--- config.mk ---
export PLATFORM = asap7
export DESIGN_NAME = weight_loader
export DESIGN_NICKNAME = d
export VERILOG_FILES = /design/src/rtl/weight_loader.sv
export SDC_FILE = /design/constraint.sdc
export NUM_CORES = 1
export LEC_CHECK = 0
export BUFFER_PORTS_ARGS = -buffer_cell BUFx4_ASAP7_75t_R
export CAP_MARGIN = 10
export CORE_MARGIN = 2
export CORE_UTILIZATION = 50
export CORNER = WC
export DETAILED_ROUTE_END_ITERATION = 12
export GPL_TIMING_DRIVEN = 0
export PLACE_DENSITY = 0.75
export SLEW_MARGIN = 20
export SYNTH_ARGS = -nofsm -noshare
export SYNTH_HDL_FRONTEND = slang
export SYNTH_SLANG_ARGS = --single-unit
--- constraint.sdc ---
# times in ps, capacitances in fF
create_clock -name clk -period 600 [get_ports clk]
set_clock_uncertainty 15 [all_clocks]
set_input_delay 30 -clock clk [delete_from_list [all_inputs] [get_ports clk]]
set_output_delay 30 -clock clk [all_outputs]
set_load 3 [all_outputs]
--- src/rtl/weight_loader.sv ---
`default_nettype none
// ============================================================================
// Module   : weight_loader
// Purpose  : Burst sequencer that turns 16-bit weight streams into 32-bit
//            address/data commands for the weight memory, plus read sweeps.
// Options  : WEIGHT_LOADER_CHECKSUM_EN enables the running write checksum.
// Revision : 1.0 - initial release
// ============================================================================
module weight_loader #(
  parameter int NUM_BANKS = 2,
  parameter int DEPTH     = 1024
) (
  input  logic        clk,
  input  logic        reset,
  input  logic        start,
  input  logic        mode,
  input  logic [9:0]  bank_sel,
  input  logic [19:0] base_addr,
  input  logic [19:0] count,
  input  logic        in_valid,
  input  logic [15:0] in_data,
  output logic        in_ready,
  output logic [31:0] address,
  output logic [31:0] data,
  output logic        busy,
  output logic        done,
  output logic        err,
  output logic [15:0] checksum
);

  localparam logic [9:0]  c_num_banks = 10'(NUM_BANKS);
  localparam logic [19:0] c_last_addr = 20'(DEPTH - 1);

  typedef enum logic [1:0] {
    S_IDLE  = 2'd0,
    S_WRITE = 2'd1,
    S_READ  = 2'd2,
    S_FIN   = 2'd3
  } state_t;

  state_t      r_state;
  logic [9:0]  r_bank;
  logic [19:0] r_cur;
  logic [19:0] r_rem;

  logic        w_bad;
  logic        w_accept;
  logic        w_wr_hs;
  logic [19:0] w_cur_next;

  assign w_bad      = (bank_sel >= c_num_banks) || (base_addr > c_last_addr);
  assign w_accept   = (r_state == S_IDLE) && start && !w_bad;
  assign w_wr_hs    = (r_state == S_WRITE) && in_valid && in_ready;
  assign w_cur_next = (r_cur == c_last_addr) ? 20'd0 : r_cur + 20'd1;

  always_ff @(posedge clk or posedge reset) begin
    if (reset) begin
      r_state  <= S_IDLE;
      r_bank   <= '0;
      r_cur    <= '0;
      r_rem    <= '0;
      address  <= '0;
      data     <= '0;
      in_ready <= 1'b0;
      busy     <= 1'b0;
      done     <= 1'b0;
      err      <= 1'b0;
    end else begin
      done <= 1'b0;
      err  <= 1'b0;
      case (r_state)
        S_IDLE: begin
          if (start && w_bad) begin
            err <= 1'b1;
          end else if (w_accept) begin
            busy <= 1'b1;
            if (count == 20'd0) begin
              r_state <= S_FIN;
            end else begin
              r_bank <= bank_sel;
              r_cur  <= base_addr;
              r_rem  <= count;
              if (mode) begin
                r_state <= S_READ;
              end else begin
                r_state  <= S_WRITE;
                in_ready <= 1'b1;
              end
            end
          end
        end
        S_WRITE: begin
          if (w_wr_hs) begin
            address <= {2'b01, r_bank, r_cur};
            data    <= {16'h0000, in_data};
            r_cur   <= w_cur_next;
            r_rem   <= r_rem - 20'd1;
            if (r_rem == 20'd1) begin
              in_ready <= 1'b0;
              r_state  <= S_FIN;
            end
          end else begin
            // Bubble: drop the write enable, keep the last command otherwise.
            address[30] <= 1'b0;
          end
        end
        S_READ: begin
          address <= {2'b00, r_bank, r_cur};
          r_cur   <= w_cur_next;
          r_rem   <= r_rem - 20'd1;
          if (r_rem == 20'd1) begin
            r_state <= S_FIN;
          end
        end
        S_FIN: begin
          address[30] <= 1'b0;
          done        <= 1'b1;
          busy        <= 1'b0;
          r_state     <= S_IDLE;
        end
        default: r_state <= S_IDLE;
      endcase
    end
  end

`ifdef WEIGHT_LOADER_CHECKSUM_EN
  logic [15:0] r_checksum;

  always_ff @(posedge clk or posedge reset) begin
    if (reset) begin
      r_checksum <= '0;
    end else if (w_accept) begin
      r_checksum <= '0;
    end else if (w_wr_hs) begin
      r_checksum <= r_checksum + in_data;
    end
  end

  assign checksum = r_checksum;
`else
  assign checksum = 16'h0000;
`endif

endmodule
`default_nettype wire

Word-level counts from Yosys, hierarchy flattened. Index checks and enable logic that the tools add are counted.

Bits in registers: 104. Input port bits: 71. Word-level logic and storage cells: 87. Output and inout port bits: 84.

$lt $le $gt $ge: 2. Bitwise logic cells: 2. Muxes and demuxes: 37. Add/subtract/negate cells: 2. Reduce and logical (&&, ||, !) cells: 22. Equality and inequality tests: 11.

Operators by type and width (count): $mux 20 (9); $pmux 20 s3 (2); $pmux 30 s2 (1); $mux 30 (1); $add 20x1->20 const B (1); $eq 20x1->1 const B (1); $eq 20x10->1 const B (1); $gt 20x10->1 const B (1); $logic_not 20->1 (1); $sub 20x1->20 const B (1); $mux 1 (13); $mux 2 (6); $ge 10x2->1 const B (1); $ne 2x2->1 const B (5); $pmux 1 s2 (4); $pmux 2 s4 (1); $reduce_bool 2->1 (4); $reduce_and 7->1 (1); $reduce_and 3->1 (2); $logic_and 1x1->1 (5); $reduce_and 5->1 (1); $eq 2x2->1 const B (2); $reduce_and 2->1 (2); $reduce_and 4->1 (1); other kinds (8) (9).

Depth between registers and ports, before layout. Gate-level depths: netlist of the first run.

Depth in word-level cells: 7. Mapped depth: 8. Gate-level depth less buffers: 5.

Least setup slack after synthesis of the first run. Ideal clock, no wire load.

Path type: register to register. Start: register r_cur[3]. End: register r_cur[13]. Slack: 93.3 ps. Buffers on the path: 1. Cell stages (with the launch flop): 7. Setup time: 41.1 ps. Data required time: 543.9 ps. Period minus slack after synthesis: 506.7 ps. Arrival time: 450.6 ps. Cells stage by stage: DFFASRHQNx1 > OR5x1 > OR4x1 > BUFx3 > OR3x1 > AO221x1 > AOI22x1.

Word-level cells in the longest chain between the ends: 4. Elaborated cells between the ends (all ways): 5. Those cells by class: 1 x add/sub; 1 x eq/ne; 3 x mux.

RTL lines: from (decl) (RTL line 43) `logic [19:0] r_cur;`; from (signal assigned) (RTL line 81) `r_cur <= base_addr;`; from (signal assigned) (RTL line 96) `r_cur <= w_cur_next;`; from (signal assigned) (RTL line 109) `r_cur <= w_cur_next;`; $add 20x1->20 / $eq 20x10->1 (equally long branches) (RTL line 54) `assign w_cur_next = (r_cur == c_last_addr) ? 20'd0 : r_cur + 20'd1;`; $mux 20 * (RTL line 54); $mux 20 (RTL line 93) `if (w_wr_hs) begin`; $pmux 20 s3 * (RTL line 71) `case (r_state)`.

Every way passes the cells marked *; elsewhere a longest branch is shown, timed or not. The select of a mux whose other input is x is not followed. A chain may end at the register's enable or synchronous reset.

Worst setup path after layout of the first run.
Start: register r_state[1]. End: register r_cur[7].

Word-level cells in the longest chain between the ends: 5. Elaborated cells between the ends (all ways): 14. Those cells by class: 6 x eq/ne; 1 x mux; 7 x reduce/logical.

RTL lines: from (decl) (RTL line 41) `state_t r_state;`; from (signal assigned) (RTL line 58) `r_state <= S_IDLE;`; from (signal assigned) (RTL line 78) `r_state <= S_FIN;`; from (signal assigned) (RTL line 84) `r_state <= S_READ;`; $eq 2x1->1 / $logic_not 2->1 (equally long branches) (RTL line 53, 71, 52); $logic_and 1x1->1 (on tied branches) (2 in a row) (RTL line 53, 52); $ne 2x2->1 (no source line); $reduce_and 5->1 (no source line).

Parallel ways exist; a longest one is shown, timed or not.

==> summary.txt, run 1 <==
Run status
  – Status: completed

Power
  – P_int: 0.186 mW
  – P_sw: 0.0805 mW
  – Max rail drop VDD: 1.01 mV
  – Sw Ratio: 0.301
  – Clk pwr share: 0.342
  – Leakage: between 1000 and 1500 nW
  – Final Power: between 0.2 and 0.3 mW
  – Pwr dens: 2240 nW/um^2
  – Reg power frac: 0.468
  – Power share of the combinational group: 0.190

Placement
  – GPL Wtd Cong: between 0.5 and 0.6
  – Post-DP HPWL: about 1800 um
  – IO buf count: ~120
  – Placed cell areas: 111 um^2

Route
  – Routed via count: around 7500
  – Final WL: about 2400 um
  – Routed len/inst: approximately 2.2 um
  – Via density: 6.86
  – Detailed-route DRC error count: 0
  – Detailed-router iteration count before antenna repair: 4
  – Post-route ant nets: 0
  – Detailed router's first-iteration violation count: 184

Die
  – Core area: between 150 and 200 um^2
  – Die Area: about 300 um^2
  – I/O pin count: around 160
  – Std cell rows: 48
  – Die height: 17.3 um
  – Initial Utilization: 0.517
  – Die Width: roughly 17 um

Finish
  – Fraction of layout cells with a size suffix above 1: 0.433
  – Nets: 1058
  – Final Cell Area: between 100 and 150 um^2
  – Synth-to-Final Area Change: 34.6%
  – Final antenna diode count: 0

Clock network
  – Cts repair resizes: 0
  – Maximum buffer depth of the clock tree: 2
  – CTS tree: built
  – Total CTS buffers: 9
  – Sink Count: 103
  – Clock Tree Root: BUFx4
  – Clock Latency Late Sink: roughly 100 ps
  – CTS clk-pin slew, worst paths: between 40 and 50 ps
  – CTS H-Tree Depth: 3
  – Post-CTS Setup Bufs: 0
  – CTS Hold Bufs: 90

STA
  – Final Critical Period: roughly 580 ps
  – Hold Vio Cnt, Final: 0
  – Finish-stage setup viols: 0
  – Final worst-path cycle share: 0.961
  – Slew headroom: 0.535
  – Fmax: roughly 1.7 GHz
  – Max-slew violation count: 0
  – Worst slew pin tran: 149 ps
  – WHS: ~3.8 ps
  – RSZ-0062 raised after global routing: false

Synth
  – Sequential share of the synthesized area: 0.441
  – FFs w/ async S/R, synth: 1.00
  – Synthesized area: ~89 um^2
  – Synth top area share: 0.441
  – Top cells by area, synth: DFFASRHQNx1 (44%), OA21x2 (6.3%), BUFx2 (5.9%), INVx1 (4.1%), NAND2x1 (3.9%)
  – Post-synthesis register bit count: 103
  – Post-Syn Instances: roughly 630
  – Yosys top cell by area: DFFASRHQNx1
  – Commonest cells in the netlist: DFFASRHQNx1 (103), INVx1 (84), BUFx2 (72)
  – Synth unique cells: 40
  – Yosys warns: 1
  – Most frequent cell after synthesis: DFFASRHQNx1
  – Avg Inst Size Synth: between 0.1 and 0.15 um^2
  – Most used DFF post-synth: DFFASRHQNx1

Worst setup path
  – Reg2Reg Setup Slack: 23 ps
  – Crit path kind: flop to flop
  – Crit path capture type: flop
  – Arrival time of the worst setup path: 627 ps
  – Critical-path maximum fanout: 10
  – Worst endpoint required time: ~650 ps
  – Crit start category: flop

Global routing
  – Largest net degree at the start of global routing: 31
  – Global route overflow: 0
  – First-pass GRT wire length: 3700 um
  – Gr usage total: 0.0944
  – Vias in the first global route: around 7000

Flow run
  – Number of max-cap violations: 0

Min path
  – Hold Crit Class: input pin to flop
==> power by group through the flow <==
stage          sequential (mW)  combinational (mW)  clock (mW)
4_1_cts                  0.125              0.0499      0.0915
6_report                 0.125              0.0508      0.0915
2_1_floorplan            0.130              0.0250           0
3_3_place_gp             0.131              0.0404           0
3_5_place_dp             0.129              0.0423           0
5_1_grt                  0.125              0.0533      0.0964
==> kinds of logic (layout without fill, tap and decap cells) <==
group           after synthesis  count (layout)  share of synthesized area
xor+xnor                      2               2                    0.00362
flops                       103             103                      0.441
buf+inv                     161             393                      0.107
simple gates                160             160                      0.171
other cells                   2             136                   0.000987
compound gates              198             198                      0.277
==> area by class of cell <==
type                            count  area (um^2)
Tie cell                          136         5.95
Clock buffer                       11         1.33
Multi-Input combinational cell    360         40.1
Buffer                             77         5.77
Timing Repair Buffer              216         20.0
Sequential cell                   103         39.0
Clock inverter                      5        0.656
Fill cell                         913         52.2
Inverter                           84         3.72
Tap cell                           96         2.80
==> worst max-delay path, stage by stage (launching register included) <==
cell and delay [ps]:
DFFASRHQNx1 118, BUFx2 62, XOR2x2 64, BUFx2 56, BUFx3 67, BUFx2 80, AOI221x1 51, OAI22x1 28
==> path summary, 6_finish.rpt <==
| check | startpoint | end | depth (start not counted) |
|---|---|---|---|
| max reg2reg | r_state[1] | r_cur[7] | 7 |
| min | count[14] | r_rem[14] | 5 |
| max in group asynchronous | reset | r_bank[3] | 7 |
| min in group asynchronous | reset | address[16] | 5 |
| min reg2reg | r_rem[19] | r_rem[19] | 1 |
| max | r_state[1] | r_cur[7] | 7 |
==> placed cells by master, fill, tap and decap left out, types with 15 or more instances in the layout <==
cell type,netlist,final
OAI22x1,23,23
TIELOx1,1,33
DFFASRHQNx1,103,103
NOR2x1,18,18
OA21x2,55,55
AOI21x1,16,16
AND2x2,16,16
OR4x1,25,25
AND3x1,15,15
OA211x2,25,25
INVx1,84,83
AO21x1,21,21
TIEHIx1,1,103
BUFx2,72,164
NAND2x1,40,40
BUFx4,0,130
==> stage by stage <==
stage               setup slack (ps)  TNS [ps]  cells   util
detailed placement              32.2         0    980  0.645
global placement                -107    -10596    977  0.639
CTS                             26.2         0   1086  0.695
global route                    7.22         0   1088  0.696
finish                          23.2         0   1088  0.696
floorplan                       71.4         0    760      -
==> layer usage <==
metal | vias to the layer above | wire length (um) | track usage
M3 | 578 | 1220 | 0.202
M6 | 0 | 1 | 0
M4 | 136 | 270 | 0.0243
M2 | 4007 | 751 | 0.196
M7 | - | 0 | 0
M5 | 5 | 132 | 0.0352
M1 | 2741 | - | -
==> sequential cells by signal, indices dropped and copies added, names as in the netlist <==
name      count
busy          1
r_state       2
in_ready      1
err           1
r_bank       10
r_cur        20
data         16
done          1
r_rem        20
address      31
Note: power is estimated with default switching activity, not from simulation.
==> inputs of run 2 (changes only) <==
--- a/config.mk
+++ b/config.mk
@@ -12,7 +12,7 @@
 export CORNER = WC
 export DETAILED_ROUTE_END_ITERATION = 12
 export GPL_TIMING_DRIVEN = 0
-export PLACE_DENSITY = 0.75
+export PLACE_DENSITY_LB_ADDON = 0.05
 export SLEW_MARGIN = 20
 export SYNTH_ARGS = -nofsm -noshare
 export SYNTH_HDL_FRONTEND = slang
==> run 2 against run 1 <==
Against the previous run:
- wire length decreased by 1.1%
- fmax fell by 0.47%
- final cell count is 2.1% higher
- core utilization rose by 1.1 points
- first-iteration DRC count grew 7.1%
- count of clock-buffer cells in the layout down 2
- clock power is 2.2% lower
- register-to-register slack worse by 3 ps
- die area did not move
- via count is 0.21% higher
==> summary.txt, run 2 (synthesis gave the netlist of run 1 again) <==
STA
  – Fmax: 1.73 GHz (about the same)
  – RSZ-0062 raised after global routing: false (unchanged)
  – Total Neg Setup Slack: 0 ps (unchanged)
  – Slew headroom: 0.544 (was 0.535)
  – Final Critical Period: 580 ps (was 577 ps)
  – Final worst-path cycle share: 0.966 (was 0.961)
  – Finish-stage setup viols: 0 (unchanged)
  – Hold Vio Cnt, Final: 0 (unchanged)
  – Max-slew violation count: 0 (unchanged)
  – Worst slew pin tran: 146 ps (was 149 ps)
  – Setup ws final: 20.5 ps (was 23.2 ps)

Route
  – M2 Wirelength: 766 um (was 751 um)
  – M3 routed WL: 1180 um (was 1220 um)
  – Via density: 6.74 (was 6.86)
  – Detailed-route DRC error count: 0 (unchanged)
  – Detailed-router iteration count before antenna repair: 4 (unchanged)
  – Routed len/inst: 2.11 um (was 2.18 um)
  – WL M4: 273 um (was 270 um)
  – Routed via count: 7483 (was 7467)
  – Final WL: 2350 um (was 2370 um)
  – Detailed router's first-iteration violation count: 197 (was 184)
  – Post-route ant nets: 0 (unchanged)

Worst setup path
  – Worst endpoint required time: 654 ps (was 651 ps)
  – Reg2reg start: r_state[1] (unchanged)
  – Cell Chain, Critical Path: BUFx2 > XOR2x2 > BUFx2 > BUFx3 > BUFx2 > AOI221x1 > OAI22x1 (unchanged)
  – CP Launch Point: r_state[1] (unchanged)
  – Crit start category: flop (unchanged)
  – Delay of the slowest critical-path stage: 119 ps (was 118 ps)
  – Critical-path maximum fanout: 10 (unchanged)
  – Highest-delay cell along the critical path: DFFASRHQNx1 (unchanged)
  – CP most frequent cell: BUFx2 (unchanged)
  – Arrival time of the worst setup path: 633 ps (was 627 ps)
  – Crit path capture type: flop (unchanged)
  – Crit path kind: flop to flop (unchanged)

Finish
  – Nets: 1081 (was 1058)
  – Max reg flops: 31 (unchanged)
  – Largest regs: address (31), r_cur (20), r_rem (20) (unchanged)
  – Fraction of layout cells with a size suffix above 1: 0.446 (was 0.433)
  – Biggest register: address (unchanged)
  – Final core utilization: 0.707 (was 0.696)
  – Final Cell Area: 121 um^2 (was 119 um^2)
  – Final antenna diode count: 0 (unchanged)
  – Most frequent cells in the layout: BUFx2 (186), BUFx4 (130), DFFASRHQNx1 (103), TIEHIx1 (103), INVx1 (83) (was BUFx2 (164), BUFx4 (130), DFFASRHQNx1 (103), TIEHIx1 (103), INVx1 (83))
  – Commonest non-fill, non-tap cell in the layout: BUFx2 (unchanged)
  – Area occupied by multi-input gates: 40.1 um^2 (unchanged)
  – Fill cell count: 893 (was 913)
  – FF/Latch Area: 39.0 um^2 (unchanged)
  – Synth-to-Final Area Change: 36.7% (was 34.6%)

Placement
  – Dpl ws: 35.0 ps (was 32.2 ps)
  – Placed cell areas: 111 um^2 (about the same)
  – IO buf count: 121 (unchanged)
  – Post-DP HPWL: 1770 um (was 1790 um)
  – GPL Wtd Cong: 0.557 (was 0.561)

Clock network
  – Clock Tree Root: BUFx4 (unchanged)
  – CTS tree: built (unchanged)
  – Maximum buffer depth of the clock tree: 2 (unchanged)
  – Sink Count: 103 (unchanged)
  – Post-CTS Setup Bufs: 0 (unchanged)
  – Clock Latency Late Sink: 103 ps (was 100 ps)
  – CTS Hold Bufs: 101 (was 90)
  – CTS clk-pin slew, worst paths: 51 ps (was 47 ps)
  – Total CTS buffers: 9 (unchanged)
  – CTS H-Tree Depth: 3 (unchanged)
  – Cts repair resizes: 0 (unchanged)

Die
  – Core area: 171 um^2 (unchanged)
  – Die Area: 300 um^2 (unchanged)
  – Std cell rows: 48 (unchanged)
  – Initial Utilization: 0.517 (unchanged)
  – Die Width: 17.3 um (unchanged)
  – Die height: 17.3 um (unchanged)
  – I/O pin count: 155 (unchanged)

Power
  – Reg power frac: 0.468 (about the same)
  – Sw Ratio: 0.323 (was 0.301)
  – Max rail drop VDD: 0.981 mV (was 1.01 mV)
  – P_sw: 0.0863 mW (was 0.0805 mW)
  – P_int: 0.180 mW (was 0.186 mW)
  – Clk pwr share: 0.335 (was 0.342)
  – Power share of the combinational group: 0.197 (was 0.190)
  – Leakage: 1440 nW (was 1410 nW)
  – Pwr dens: 2210 nW/um^2 (was 2240 nW/um^2)
  – Final Power: 0.267 mW (about the same)

Flow run
  – Number of max-cap violations: 0 (unchanged)

Min path
  – Hold wc startpoint: count[8] (was count[14])
  – Hold Crit Class: input pin to flop (unchanged)

Run status
  – Status: completed (unchanged)

Global routing
  – Vias in the first global route: 7007 (was 6992)
  – Global route overflow: 0 (unchanged)
  – First-pass GRT wire length: 3640 um (was 3700 um)
  – Largest net degree at the start of global routing: 27 (was 31)
  – Gr usage total: 0.0929 (was 0.0944)
## run 2: power by group through the flow
stage / logic [mW] / clock network [mW] / registers, mW
2_1_floorplan: 0.0250 / 0 / 0.130
3_3_place_gp: 0.0404 / 0 / 0.131
3_5_place_dp: 0.0425 / 0 / 0.129
4_1_cts: 0.0510 / 0.0900 / 0.125
5_1_grt: 0.0553 / 0.0946 / 0.125
6_report: 0.0527 / 0.0895 / 0.125
## run 2: critical path, delay by kind of cell, from the launching register on
kind,cells,cell delay [ps]
buffers and inverters,4,262
DFF,1,119
AOI/OAI and AO/OA,2,81
xor gates and xnor gates,1,64
## run 2: layout make-up
type,count,share of cell area
Multi-Input combinational cell,360,0.331
Sequential cell,103,0.322
Timing Repair Buffer,239,0.179
Tie cell,136,0.0491
Buffer,77,0.0477
Inverter,84,0.0307
Tap cell,96,0.0231
Clock inverter,7,0.00963
Clock buffer,9,0.00758
## run 2: metrics by stage
stage	instances	hold WS (ps)
final	1111	3.18
after global routing	1111	0.109
after CTS	1098	0.0255
after detailed placement	981	53.8
after global placement	977	62.5
after floorplan	760	21.4
## run 2: path summary, 6_finish.rpt
kind	cells after the start	slack (ps)	end
max	7	20	r_cur[3]
min	5	3	r_rem[8]
max reg2reg	7	20	r_cur[3]
min reg2reg	1	66	r_rem[9]
max in group asynchronous	6	485	r_cur[7]
min in group asynchronous	5	5	data[12]
## run 2: routing by layer
metal  GRT usage  vias up
M1             -     2787
M2         0.195     4012
M3         0.195      567
M4        0.0261      115
M5        0.0360        2
M6             0        0
M7             0        -
==> inputs of run 3 (changes only) <==
--- a/config.mk
+++ b/config.mk
@@ -7,8 +7,9 @@
 export LEC_CHECK = 0
 export BUFFER_PORTS_ARGS = -buffer_cell BUFx4_ASAP7_75t_R
 export CAP_MARGIN = 10
+export CORE_ASPECT_RATIO = 1.4
 export CORE_MARGIN = 2
-export CORE_UTILIZATION = 50
+export CORE_UTILIZATION = 39
 export CORNER = WC
 export DETAILED_ROUTE_END_ITERATION = 12
 export GPL_TIMING_DRIVEN = 0
==> run 3 against run 2 <==
Against the previous run:
- global-route usage fell by 1.2 points
- first-iteration DRC count did not move
- die area rose by 22%
- core utilization fell by 16 points
- non-clock buffer count fell by 5
- critical path type unchanged
- largest cell class unchanged
==> summary.txt, run 3 (synthesis gave the netlist of run 1 again) <==
Clock network
  – CTS H-Tree Depth: 3 (unchanged)
  – Maximum buffer depth of the clock tree: 2 (unchanged)
  – Total CTS buffers: 9 (unchanged)
  – CTS tree: built (unchanged)
  – Clock Tree Root: BUFx4 (unchanged)
  – CTS clk-pin slew, worst paths: 48 ps (was 51 ps)
  – Post-CTS Setup Bufs: 0 (unchanged)
  – Sink Count: 103 (unchanged)
  – Clock Latency Late Sink: 100 ps (was 103 ps)

Route
  – Routed via count: 7362 (was 7483)
  – Final WL: 2520 um (was 2350 um)
  – M3 routed WL: 1330 um (was 1180 um)
  – M2 Wirelength: 872 um (was 766 um)
  – Post-route ant nets: 0 (unchanged)
  – Routed len/inst: 2.21 um (was 2.11 um)
  – WL M4: 201 um (was 273 um)
  – Top Metal Used: M5
  – Detailed-route DRC error count: 0 (unchanged)
  – Via density: 6.46 (was 6.74)
  – Detailed-router iteration count before antenna repair: 4 (unchanged)
  – Detailed router's first-iteration violation count: 197 (unchanged)

Worst setup path
  – Worst endpoint required time: 652 ps (was 654 ps)
  – Crit start category: flop (unchanged)
  – Arrival time of the worst setup path: 620 ps (was 633 ps)
  – Crit path capture type: flop (unchanged)
  – Critical-path maximum fanout: 19 (was 10)
  – Crit path kind: flop to flop (unchanged)

Finish
  – Fraction of layout cells with a size suffix above 1: 0.443 (was 0.446)
  – Largest regs: address (31), r_cur (20), r_rem (20) (unchanged)
  – Commonest non-fill, non-tap cell in the layout: BUFx2 (unchanged)
  – Synth-to-Final Area Change: 37.1% (was 36.7%)
  – Nets: 1076 (was 1081)
  – Final Cell Area: 122 um^2 (was 121 um^2)
  – Max reg flops: 31 (unchanged)
  – Biggest register: address (unchanged)
  – FF/Latch Area: 39.0 um^2 (unchanged)
  – Fill cell count: 1185 (was 893)
  – Area occupied by multi-input gates: 40.1 um^2 (unchanged)
  – Most frequent cells in the layout: BUFx2 (181), BUFx4 (130), DFFASRHQNx1 (103), TIEHIx1 (103), INVx1 (83) (was BUFx2 (186), BUFx4 (130), DFFASRHQNx1 (103), TIEHIx1 (103), INVx1 (83))
  – Final antenna diode count: 0 (unchanged)

Min path
  – Hold Crit Class: input pin to flop (unchanged)

Placement
  – Dpl ws: 24.9 ps (was 35.0 ps)
  – IO buf count: 121 (unchanged)
  – Placed cell areas: 112 um^2 (was 111 um^2)
  – GPL Wtd Cong: 0.575 (was 0.557)
  – Post-DP HPWL: 1950 um (was 1770 um)

Die
  – Die height: 21.8 um (was 17.3 um)
  – Core area: 222 um^2 (was 171 um^2)
  – Die Area: 366 um^2 (was 300 um^2)
  – Std cell rows: 65 (was 48)
  – Die Width: 16.7 um (was 17.3 um)
  – Initial Utilization: 0.400 (was 0.517)
  – I/O pin count: 155 (unchanged)

STA
  – WHS: 4.37 ps (was 3.18 ps)
  – Max-slew violation count: 0 (unchanged)
  – Fmax: 1.76 GHz (was 1.73 GHz)
  – Worst slew pin tran: 154 ps (was 146 ps)
  – Finish-stage setup viols: 0 (unchanged)
  – Hold Vio Cnt, Final: 0 (unchanged)
  – Setup ws final: 32.7 ps (was 20.5 ps)
  – RSZ-0062 raised after global routing: false (unchanged)
  – Final worst-path cycle share: 0.946 (was 0.966)
  – Slew headroom: 0.518 (was 0.544)
  – Final Critical Period: 567 ps (was 580 ps)

Global routing
  – Vias in the first global route: 6999 (was 7007)
  – Largest net degree at the start of global routing: 28 (was 27)
  – Gr usage total: 0.0811 (was 0.0929)
  – Global route overflow: 0 (unchanged)
  – First-pass GRT wire length: 3830 um (was 3640 um)

Flow run
  – Number of max-cap violations: 0 (unchanged)

Power
  – Max rail drop VDD: 0.848 mV (was 0.981 mV)
  – Leakage: 1430 nW (was 1440 nW)
  – Pwr dens: 2180 nW/um^2 (was 2210 nW/um^2)
  – Final Power: 0.265 mW (was 0.267 mW)

Run status
  – Status: completed (unchanged)
run 3: changes by cell type in the layout (fill, tap and decap cells not counted):
| cell | delta |
|---|---|
| BUFx2 | -5 |
| BUFx12 | -1 |
| CKINVDCx8 | -1 |
| INVx3 | -1 |
| BUFx12f | +1 |
| INVx6 | +1 |
run 3: area by class of cell:
| type | instances | area share |
|---|---|---|
| clock buffer | 9 | 0.00756 |
| timing repair buffer | 235 | 0.177 |
| buffer | 76 | 0.0469 |
| tap | 130 | 0.0312 |
| inverter | 84 | 0.0306 |
| sequential | 103 | 0.321 |
| clock inverter | 6 | 0.00732 |
| multi-input combinational | 360 | 0.330 |
| tie | 136 | 0.0489 |
run 3: per-stage QoR:
step / TNS [ps] / util / instances
floorplan: 0 / - / 760
global placement: -12355 / 0.499 / 1011
detailed placement: 0 / 0.504 / 1015
CTS: 0 / 0.543 / 1125
global route: 0 / 0.548 / 1139
finish: 0 / 0.548 / 1139
run 3: power breakdown:
part	switching (mW)	internal (mW)
clock network	0.0594	0.0274
logic	0.0242	0.0274
registers	0.00136	0.124
total	0.0849	0.178
run 3: layer usage:
| layer | vias to the layer above | global-route usage |
|---|---|---|
| M4 | 108 | 0.0223 |
| M6 | 0 | 0 |
| M5 | 0 | 0.0251 |
| M3 | 418 | 0.183 |
| M2 | 4060 | 0.161 |
| M1 | 2776 | - |
| M7 | - | 0 |
run 3: worst max-delay path, cell delays in order, from the launching register on:
cell and delay [ps]:
DFFASRHQNx1 119, BUFx2 63, XOR2x2 65, BUFx2 57, BUFx3 90, OAI21x1 31
OA211x2 63, OAI22x1 22
run 3: timing repair:
item                                    CTS  global route
hold buffers                             95            15
endpoints found under the setup margin    0             3
endpoints found under the hold margin   133            15
resized for setup                         0             0
run 3: final timing paths:
| kind | slack [ps] | start | to | cells past startpoint |
|---|---|---|---|---|
| setup / recovery | 33 | r_state[1] | r_cur[2] | 7 |
| hold / removal | 4 | count[18] | r_rem[18] | 5 |
| setup reg to reg | 33 | r_state[1] | r_cur[2] | 7 |
| hold reg to reg | 66 | r_rem[19] | r_rem[19] | 1 |
| max in group asynchronous | 478 | reset | r_cur[18] | 6 |
| min in group asynchronous | 13 | reset | data[7] | 5 |
